<file path="config.mk">
export PLATFORM = ihp-sg13g2
export DESIGN_NAME = mdu_sequencer
export DESIGN_NICKNAME = d
export VERILOG_FILES = /design/src/rtl/mdu_sequencer.sv
export SDC_FILE = /design/constraint.sdc
export NUM_CORES = 1
export LEC_CHECK = 0
export ABC_AREA = 1
export BUFFER_PORTS_ARGS = -buffer_cell sg13g2_buf_1
export CAP_MARGIN = 15
export CORE_AREA = 17 17 137 200
export DETAILED_ROUTE_END_ITERATION = 7
export DIE_AREA = 0 0 154 217
export PLACE_DENSITY = 0.74
export REMOVE_ABC_BUFFERS = 1
export SYNTH_ARGS = -nofsm -noshare
export SYNTH_HDL_FRONTEND = slang
export SYNTH_SLANG_ARGS = --single-unit
</file>
<file path="constraint.sdc">
create_clock -name Clk -period 3.1 [get_ports Clk]
set_input_delay 0.62 -clock Clk [delete_from_list [all_inputs] [get_ports Clk]]
set_output_delay 0.62 -clock Clk [all_outputs]
set_load 0.05 [all_outputs]
</file>
<file path="src/rtl/mdu_sequencer.sv">
`default_nettype none
// ============================================================================
// mdu_sequencer: 32-step unsigned MULTU/DIVU engine driving a shared ALU; owns HI/LO.
// DIVU support is built only when MDU_DIVU_EN is defined.   Rev 1.0
// ============================================================================
module mdu_sequencer #(
  parameter int BITS_SIZE = 32
) (
  input  logic                 Clk,
  input  logic                 Reset,
  input  logic                 Start,
  input  logic                 Op,
  input  logic [BITS_SIZE-1:0] Rs,
  input  logic [BITS_SIZE-1:0] Rt,
  output logic                 Busy,
  output logic                 Done,
  output logic [BITS_SIZE-1:0] Hi,
  output logic [BITS_SIZE-1:0] Lo,
  output logic [3:0]           AluControl,
  output logic [BITS_SIZE-1:0] AluA,
  output logic [BITS_SIZE-1:0] AluB,
  input  logic [BITS_SIZE-1:0] AluResult
);

  localparam int         CNT_W   = $clog2(BITS_SIZE) + 1;
  localparam logic [CNT_W-1:0] LAST_CNT = CNT_W'(BITS_SIZE - 1);
  localparam logic [1:0] S_IDLE  = 2'd0;
  localparam logic [1:0] S_RUN   = 2'd1;
  localparam logic [1:0] S_DONE  = 2'd2;
  localparam logic [3:0] ALU_AND = 4'd0;
  localparam logic [3:0] ALU_ADD = 4'd2;
  localparam logic [3:0] ALU_SUB = 4'd6;

  logic [1:0]           state;
  logic [1:0]           state_nxt;
  logic [CNT_W-1:0]     cnt;
  logic [BITS_SIZE-1:0] hi_reg;
  logic [BITS_SIZE-1:0] lo_reg;
  logic [BITS_SIZE-1:0] m_reg;
  logic [BITS_SIZE-1:0] hi_step;
  logic [BITS_SIZE-1:0] lo_step;
  logic                 carry;
  logic                 accept_run;

`ifdef MDU_DIVU_EN
  logic                 op_reg;
  logic                 ge;
  logic [BITS_SIZE:0]   rem;

  assign rem        = {hi_reg, lo_reg[BITS_SIZE-1]};
  assign accept_run = (state == S_IDLE) && Start;
`else
  // Without the divider a DIVU request is acknowledged but never iterates.
  assign accept_run = (state == S_IDLE) && Start && !Op;
`endif

  assign Hi = hi_reg;
  assign Lo = lo_reg;

  always_ff @(posedge Clk or posedge Reset) begin
    if (Reset) begin
      state <= S_IDLE;
    end else begin
      state <= state_nxt;
    end
  end

  always_comb begin
    state_nxt = state;
    case (state)
      S_IDLE: begin
        if (accept_run) begin
          state_nxt = S_RUN;
        end else if (Start) begin
          state_nxt = S_DONE;
        end
      end
      S_RUN: begin
        if (cnt == LAST_CNT) begin
          state_nxt = S_DONE;
        end
      end
      default: state_nxt = S_IDLE;
    endcase
  end

  always_comb begin
    Busy       = (state == S_RUN);
    Done       = (state == S_DONE);
    AluControl = ALU_AND;
    AluA       = '0;
    AluB       = '0;
    if (state == S_RUN) begin
`ifdef MDU_DIVU_EN
      if (op_reg) begin
        AluControl = ALU_SUB;
        AluA       = rem[BITS_SIZE-1:0];
        AluB       = m_reg;
      end else
`endif
      begin
        AluControl = ALU_ADD;
        AluA       = hi_reg;
        AluB       = lo_reg[0] ? m_reg : '0;
      end
    end
  end

  // Multiply: a wrapped sum is smaller than its addend, which recovers the carry.
  always_comb begin
    carry   = (AluResult < hi_reg);
    hi_step = {carry, AluResult[BITS_SIZE-1:1]};
    lo_step = {AluResult[0], lo_reg[BITS_SIZE-1:1]};
`ifdef MDU_DIVU_EN
    ge = rem[BITS_SIZE] | (rem[BITS_SIZE-1:0] >= m_reg);
    if (op_reg) begin
      hi_step = ge ? AluResult : rem[BITS_SIZE-1:0];
      lo_step = {lo_reg[BITS_SIZE-2:0], ge};
    end
`endif
  end

  always_ff @(posedge Clk or posedge Reset) begin
    if (Reset) begin
      cnt    <= '0;
      hi_reg <= '0;
      lo_reg <= '0;
      m_reg  <= '0;
`ifdef MDU_DIVU_EN
      op_reg <= 1'b0;
`endif
    end else if (accept_run) begin
      cnt    <= '0;
      hi_reg <= '0;
`ifdef MDU_DIVU_EN
      op_reg <= Op;
      m_reg  <= Op ? Rt : Rs;
      lo_reg <= Op ? Rs : Rt;
`else
      m_reg  <= Rs;
      lo_reg <= Rt;
`endif
    end else if (state == S_RUN) begin
      cnt    <= cnt + CNT_W'(1);
      hi_reg <= hi_step;
      lo_reg <= lo_step;
    end
  end

endmodule
`default_nettype wire

</file>
==> results of run 1 <==
==> metal layers <==
layer	up-vias	routed length (µm)	part of all wire
Metal5	-	0	0
Metal4	0	551	0.025
Metal3	74	8810	0.40
Metal1	2654	-	-
Metal2	2162	12730	0.58
==> cell usage after synthesis (2+ instances only) <==
| cell | instances | area, µm² |
|---|---|---|
| dfrbpq_1 | 104 | 5095 |
| inv_1 | 105 | 571.5 |
| a221oi_1 | 2 | 29.03 |
| a22oi_1 | 47 | 509.9 |
| buf_2 | 4 | 36.29 |
| nor2b_1 | 17 | 154.2 |
| nor2_2 | 4 | 43.55 |
| nand2_2 | 16 | 174.2 |
| mux2_1 | 13 | 235.9 |
| nand3b_1 | 2 | 25.40 |
| nand2_1 | 54 | 391.9 |
| a21oi_1 | 26 | 235.9 |
| and3_1 | 2 | 25.40 |
| o21ai_1 | 74 | 671.3 |
| nand2b_1 | 3 | 27.22 |
| buf_4 | 8 | 116.1 |
| inv_2 | 9 | 65.32 |
| nand4_1 | 2 | 21.77 |
| buf_1 | 22 | 159.7 |
| nand3_1 | 5 | 45.36 |
| nor2_1 | 94 | 682.2 |
| nor3_1 | 3 | 27.22 |
| inv_4 | 7 | 76.20 |
| nor3_2 | 4 | 65.32 |
==> stage by stage <==
step	utilization	setup WS, ps	power [mW]
after CTS	0.5717	884.4	6.427
after detailed placement	0.5344	1089	5.241
after global placement	0.5344	1162	5.199
after global routing	0.5717	766.1	6.696
after floorplan	-	-18.25	4.563
final	0.5717	934.1	6.373
==> cell families (layout without fill, tap and decap cells) <==
family	Yosys count	count (layout)	synth area share
AOI/OAI and AO/OA	149	149	0.1514
muxes	13	13	0.02469
xor gates and xnor gates	1	1	0.001519
buffers and inverters	155	434	0.1073
DFF	104	104	0.5333
and+or+nand+nor	209	209	0.1810
other	1	3	0.0007597
==> where the power goes <==
group	total [mW]	switching [mW]	internal [mW]
clock	1.17	0.391	0.780
combinational	2.30	1.69	0.614
sequential	2.90	0.264	2.64
==> area by class of cell <==
type                       instances  area [µm²]
fill                            1200        9094
sequential                       104        5095
multi-input combinational        372        3427
timing repair buffer             288        2090
clock buffer                      17       749.3
inverter                         121       713.1
clock inverter                     8       43.55
tie                                3       21.77
==> how the worst max path moves through the flow <==
| stage | from | to | slack [ps] | cells after the start |
|---|---|---|---|---|
| after CTS | state[1]$_DFFE_PP0P_ | AluB[11] | 880 | 8 |
| after global routing | state[0]$_DFFE_PP0P_ | AluB[11] | 770 | 7 |
| final | state[0]$_DFFE_PP0P_ | AluB[19] | 930 | 7 |
| after floorplan | state[0]$_DFFE_PP0P_ | AluB[0] | -20 | 4 |
| after detailed placement | Start | Lo[15]$_DFFE_PP0P_ | 1090 | 10 |
| after global placement | Start | Lo[16]$_DFFE_PP0P_ | 1160 | 10 |
==> worst reg2reg max path, stage by stage, from the launching register on <==
cell	delay, ps
dfrbpq_1	190
inv_2	40
nand2_2	70
inv_2	100
nor2_1	300
inv_4	90
buf_1	150
buf_1	160
buf_1	170
o21ai_1	120
==> metrics.md, run 1 <==
| Metric | Value |
|---|---|
| Status | `complete, but fails checks` |
| Failing checks | `max-fanout violations` |
| Metal2 Use GR | `0.2483` |
| Core area | `21230 µm²` |
| HP Start | `m_reg[13]$_DFFE_PP0P_` |
| Max-fanout violation count | `1` |
| Register-to-register setup slack | `about 1600 ps` |
| Final std cell area, no fill | `between 10000 and 15000 µm²` |
| Fin cells | `approximately 900` |
| Die Span Y | `217 µm` |
| Worst VDD drop | `between 8000 and 9000 µV` |
| # resized after CTS | `0` |
| Post-layout min period | `about 2200 ps` |
| Starting DRT DRC Count | `between 200 and 300` |
| Top_reg_cell synth | `dfrbpq_1` |
| Crit Reg-Reg Startpoint | `state[1]$_DFFE_PP0P_` |
| Top delay family on crit path | `buffers and inverters` |
| Hold slack | `roughly 290 ps` |
| Global-route wire length before repair | `approximately 34000 µm` |
| GRT busiest layer | `Metal2` |
| FP Rows | `47` |
| CTS root buf | `buf_8` |
| Max Root-Sink Buffers | `2` |
| RSZ-0062 raised after global routing | `false` |
| Buf+Inv Stages, Crit Path | `4` |
| Crit start category | `flip-flop` |
| CP max FO | `8` |
| Clk sinks | `roughly 100` |
| Final setup TNS | `0 ps` |
| Tapcells | `0` |
| Hold WC Path Type | `flip-flop to flip-flop` |
| CP cell instances | `nand2_2 > inv_2 > nand2_1 > buf_1 > buf_1 > nor2_1 > buf_1` |
| Drt pass-1 iters | `5` |
| Maximum clock rate | `~0.46 GHz` |
| Endpoints failing hold | `0` |
| I/O Buffers | `230` |
| Power Density | `525.0 nW/µm²` |
| DRC violations left | `0` |
| Total Routed Length | `between 20000 and 25000 µm` |
| Commonest non-fill, non-tap cell in the layout | `buf_1` |
| Top-Level Pins | `234` |
| H-tree level count | `4` |
| Num CTS Buffers | `17` |
| Yosys cell types | `29` |
| Final Cycle Share | `0.6987` |
| Max-Cap Viols | `0` |
| GR Util All Layers | `0.08965` |
| Cell seen most often among critical-path stages | `buf_1` |
| GR Util Metal4 | `0` |
| Initial Utilization | `0.4500` |
| Placed insts | `slightly below 900` |
| Worst slew pin tran | `around 340 ps` |
| Cell at the slowest stage of the critical path | `buf_1` |
| Max Slew Vio Count | `0` |
| Grt ovf | `0` |
| Width of the die | `roughly 150 µm` |
| Setup CP Type | `flip-flop to primary output` |
| Share of cells above drive strength 1 | `0.06462` |
| Vias per inst | `approximately 5.4` |
| Reg2reg path depth | `9` |
| Worst relative slew slack | `0.8652` |
| Placed inst area | `between 10000 and 15000 µm²` |
| CP endpoint kind | `primary output` |
| GP Congestion | `around 0.54` |
| Post-DRT Antenna Nets | `0` |
| Slowest stage delay, CP | `220 ps` |
| Clock transition at the registers of the reported paths | `approximately 30 ps` |
| Metal3 GRT Util | `0.1240` |
| CTS hold repair buffers | `0` |
| Synth Cell Area | `between 9000 and 10000 µm²` |
| Post-Syn Area per Cell | `15.12 µm²` |
| Sequential-to-total area share from yosys stat | `0.5333` |
| Postcts setup bufs | `0` |
| WHS Path Cells | `2` |
| Largest net degree at the start of global routing | `17` |
| Crit path required time | `between 2000 and 2500 ps` |
| Clk_skew | `2.534 ps` |
| Clock Latency Late Sink | `roughly 300 ps` |
| CP Data Arrival Time | `1550 ps` |
| # setup viols final | `0` |
| R2r endpoint | `Lo[15]$_DFFE_PP0P_` |
| Post-Synthesis Cells | `between 600 and 700` |
| TritonCTS clock tree | `built` |
| Final HPWL DP | `around 18000 µm` |
| Leakage | `between 600 and 700 nW` |
| Drt wl/cell | `around 24 µm` |
| Most frequent cells in the layout | `288 x buf_1, 113 x inv_1, 104 x dfrbpq_1, 94 x nor2_1, 74 x o21ai_1` |
| Via count | `4890` |
| Ant diodes | `0` |
| Vias in the first global route | `4904` |
| Synthesis-to-layout area growth | `27.06%` |
| Register bit total from synthesis | `approximately 100` |
| Initial antenna violation count | `0` |
| Die Area | `between 30000 and 40000 µm²` |
| Synth warn | `1` |
| Layout Nets | `between 1000 and 1500` |
| Hold Path End | `m_reg[13]$_DFFE_PP0P_` |
Note: power is estimated with default switching activity, not from simulation.
==> run 2: changes to the inputs <==
--- a/config.mk
+++ b/config.mk
@@ -11,7 +11,7 @@
 export CORE_AREA = 17 17 137 200
 export DETAILED_ROUTE_END_ITERATION = 7
 export DIE_AREA = 0 0 154 217
-export PLACE_DENSITY = 0.74
+export PLACE_DENSITY = 0.77
 export REMOVE_ABC_BUFFERS = 1
 export SYNTH_ARGS = -nofsm -noshare
 export SYNTH_HDL_FRONTEND = slang
==> constraint.sdc (replaced) <==
create_clock -name Clk -period 1.8 [get_ports Clk]
set_input_delay 0.36 -clock Clk [delete_from_list [all_inputs] [get_ports Clk]]
set_output_delay 0.36 -clock Clk [all_outputs]
set_load 0.05 [all_outputs]
==> run 2 against run 1 <==
- the flow still finishes with violations (max-fanout violations)
- clock skew is 13 ps higher
- combinational power is 86% higher
- routed wire length grew 4.6%
==> metrics.md, run 2 (synthesized netlist as in run 1, its figures left out) <==
| Metric | Value |
|---|---|
| CP max FO | `8 (unchanged)` |
| Max-fanout violation count | `1 (unchanged)` |
| CP cell instances | `nand2_2 > inv_2 > nand2_1 > buf_4 > buf_1 > nor2b_1 > buf_8` |
| H-tree level count | `4 (unchanged)` |
| Setup CP Type | `flip-flop to primary output` |
| Worst VDD drop | `14010 µV (+71%)` |
| Max Slew Vio Count | `0 (unchanged)` |
| Starting DRT DRC Count | `286 (+3.6%)` |
| Placed inst area | `12000 µm² (+5.7%)` |
| Commonest non-fill, non-tap cell in the layout | `buf_1` |
| Clk_skew | `15.13 ps (+12.59 ps)` |
| Total Routed Length | `23110 µm (+4.6%)` |
| Share of cells above drive strength 1 | `0.1112 (+0.04661)` |
| Vias per inst | `5.474 (+2.2%)` |
| Dpl ws | `275.8 ps (-813.2 ps)` |
| Drt pass-1 iters | `4 (-1)` |
| Post-DRT Antenna Nets | `0 (unchanged)` |
| Clock transition at the registers of the reported paths | `30 ps (about the same)` |
| Slowest stage delay, CP | `210 ps (about the same)` |
| Buf+Inv Stages, Crit Path | `4 (unchanged)` |
| Crit path required time | `1440 ps (-1040 ps)` |
| Endpoints failing hold | `0 (unchanged)` |
| Top-Level Pins | `234 (unchanged)` |
| # setup viols final | `0 (unchanged)` |
| Tapcells | `0 (unchanged)` |
| GR Util All Layers | `0.09271 (+0.003060)` |
| CP Launch Point | `state[0]$_DFFE_PP0P_` |
| Num CTS Buffers | `17 (unchanged)` |
| Max Root-Sink Buffers | `2 (unchanged)` |
| Ant diodes | `0 (unchanged)` |
| CTS root buf | `buf_8` |
| Clk sinks | `104 (unchanged)` |
| Layout Nets | `1020 (+1.3%)` |
| Drt wl/cell | `24.96 µm (+3.2%)` |
| GP Congestion | `0.5532 (+1.6%)` |
| Die Area | `33420 µm² (unchanged)` |
| R2r endpoint | `Lo[4]$_DFFE_PP0P_` |
| Initial antenna violation count | `0 (unchanged)` |
| Power Density | `880.4 nW/µm² (+68%)` |
| Final HPWL DP | `19310 µm (+5.3%)` |
| Critical Path End | `AluB[9]` |
| I/O Buffers | `230 (unchanged)` |
| Final Cycle Share | `0.9378` |
| Fin worst setup slack | `112.0 ps (-822.1 ps)` |
| Critical Path Stages | `7 (unchanged)` |
| Register-to-register setup slack | `470 ps (-1100 ps)` |
| Status | `complete, but fails checks` |
| Die Span Y | `217 µm (unchanged)` |
| Via count | `5069 (+3.7%)` |
| Postcts setup bufs | `0 (unchanged)` |
| Synthesis-to-layout area growth | `34.09%` |
| TritonCTS clock tree | `built` |
| Wl on Metal2 | `12950 µm (+1.8%)` |
| CP Data Arrival Time | `1330 ps (-220 ps)` |
| Crit Reg-Reg Startpoint | `state[0]$_DFFE_PP0P_` |
| Maximum clock rate | `slightly below 0.6 GHz` |
| Max-Cap Viols | `0 (unchanged)` |
| Metal4 WL | `799 µm (+45%)` |
| Worst slew pin tran | `385.5 ps (+47.43 ps)` |
| Vias in the first global route | `4935 (+0.63%)` |
| Clock Latency Late Sink | `300 ps (about the same)` |
| Final std cell area, no fill | `12810 µm² (+5.5%)` |
| Cell at the slowest stage of the critical path | `dfrbpq_1` |
| Core area | `21230 µm² (unchanged)` |
| DRC violations left | `0 (unchanged)` |
| Initial Utilization | `0.4500 (unchanged)` |
| Leakage | `621.0 nW (-2.0%)` |
| FP Rows | `47 (unchanged)` |
| Grt ovf | `0 (unchanged)` |
| Reg2reg path depth | `7 (-2)` |
| Most frequent cells in the layout | `258 x buf_1, 113 x inv_1, 104 x dfrbpq_1, 94 x nor2_1, 74 x o21ai_1` |
| Failing checks | `max-fanout violations` |
| Pwr Total | `11.28 mW (+77%)` |
| Global-route wire length before repair | `35110 µm (+2.9%)` |
| Top delay family on crit path | `buffers and inverters` |
| Worst relative slew slack | `0.8463 (-0.01892)` |
| CP endpoint kind | `primary output` |
| Width of the die | `154 µm (unchanged)` |
| RSZ-0062 raised after global routing | `false` |
| Largest net degree at the start of global routing | `17 (unchanged)` |
| Metal3 WL | `9361 µm (+6.3%)` |
| Hold WC Path Type | `input port to flip-flop` |
| Crit start category | `flip-flop` |
| Fin util | `0.6034 (+0.03162)` |
| Post-layout min period | `approximately 1700 ps` |
## run 2: changes by cell type in the layout (fill, tap and decap cells not counted)
cell     before  now
buf_8         1   34
buf_1       288  258
nor2b_1      17   16
buf_2         0    7
nor2b_2       1    2
buf_4         0    3
## run 2: worst min-delay path: stages
cell     delay [ps]
buf_1            50
nor2_1           60
a21oi_1          30
## run 2: how the worst min path moves through the flow
stage | from | endpoint | depth (start not counted) | slack (ps)
final | Rs[22] | m_reg[22]$_DFFE_PP0P_ | 3 | 240
after CTS | Rs[16] | m_reg[16]$_DFFE_PP0P_ | 3 | 220
after global routing | Rs[8] | m_reg[8]$_DFFE_PP0P_ | 2 | 210
after global placement | m_reg[29]$_DFFE_PP0P_ | m_reg[29]$_DFFE_PP0P_ | 2 | 280
after detailed placement | m_reg[15]$_DFFE_PP0P_ | m_reg[15]$_DFFE_PP0P_ | 2 | 290
after floorplan | m_reg[12]$_DFFE_PP0P_ | m_reg[12]$_DFFE_PP0P_ | 2 | 270
## run 2: final cells by class
| class | instances | area [µm²] |
|---|---|---|
| Inverter | 121 | 713.1 |
| Fill cell | 1118 | 8422 |
| Clock buffer | 17 | 749.3 |
| Sequential cell | 104 | 5095 |
| Timing Repair Buffer | 301 | 2758 |
| Tie cell | 3 | 21.77 |
| Clock inverter | 8 | 43.55 |
| Multi-Input combinational cell | 372 | 3431 |
## run 2: timing repair
action | 4_1_cts | 5_1_grt
pin swaps | 0 | 0
hold buffers | 0 | 0
endpoints found under the setup margin | 1 | 19
resized for setup | 1 | 7
## run 2: power by group
group	switching [mW]	total, mW	internal (mW)
registers	0.440	4.98	4.54
clock network	0.688	2.03	1.34
logic	2.98	4.27	1.29
total	4.10	11.3	7.17
## run 2: routing by layer
layer   global-route usage  part of all wire
Metal2              0.2516              0.56
Metal3              0.1297              0.41
Metal4            0.003203             0.035
Metal5                   0                 0
## run 2: stage by stage
step | hold slack, ps | setup TNS [ps] | std cells
final | 236.7 | 0 | 926
after floorplan | 269.2 | -135990 | 600
after global routing | 210.5 | 0 | 926
after global placement | 278.5 | 0 | 901
after detailed placement | 285.9 | 0 | 901
after CTS | 221.9 | 0 | 926
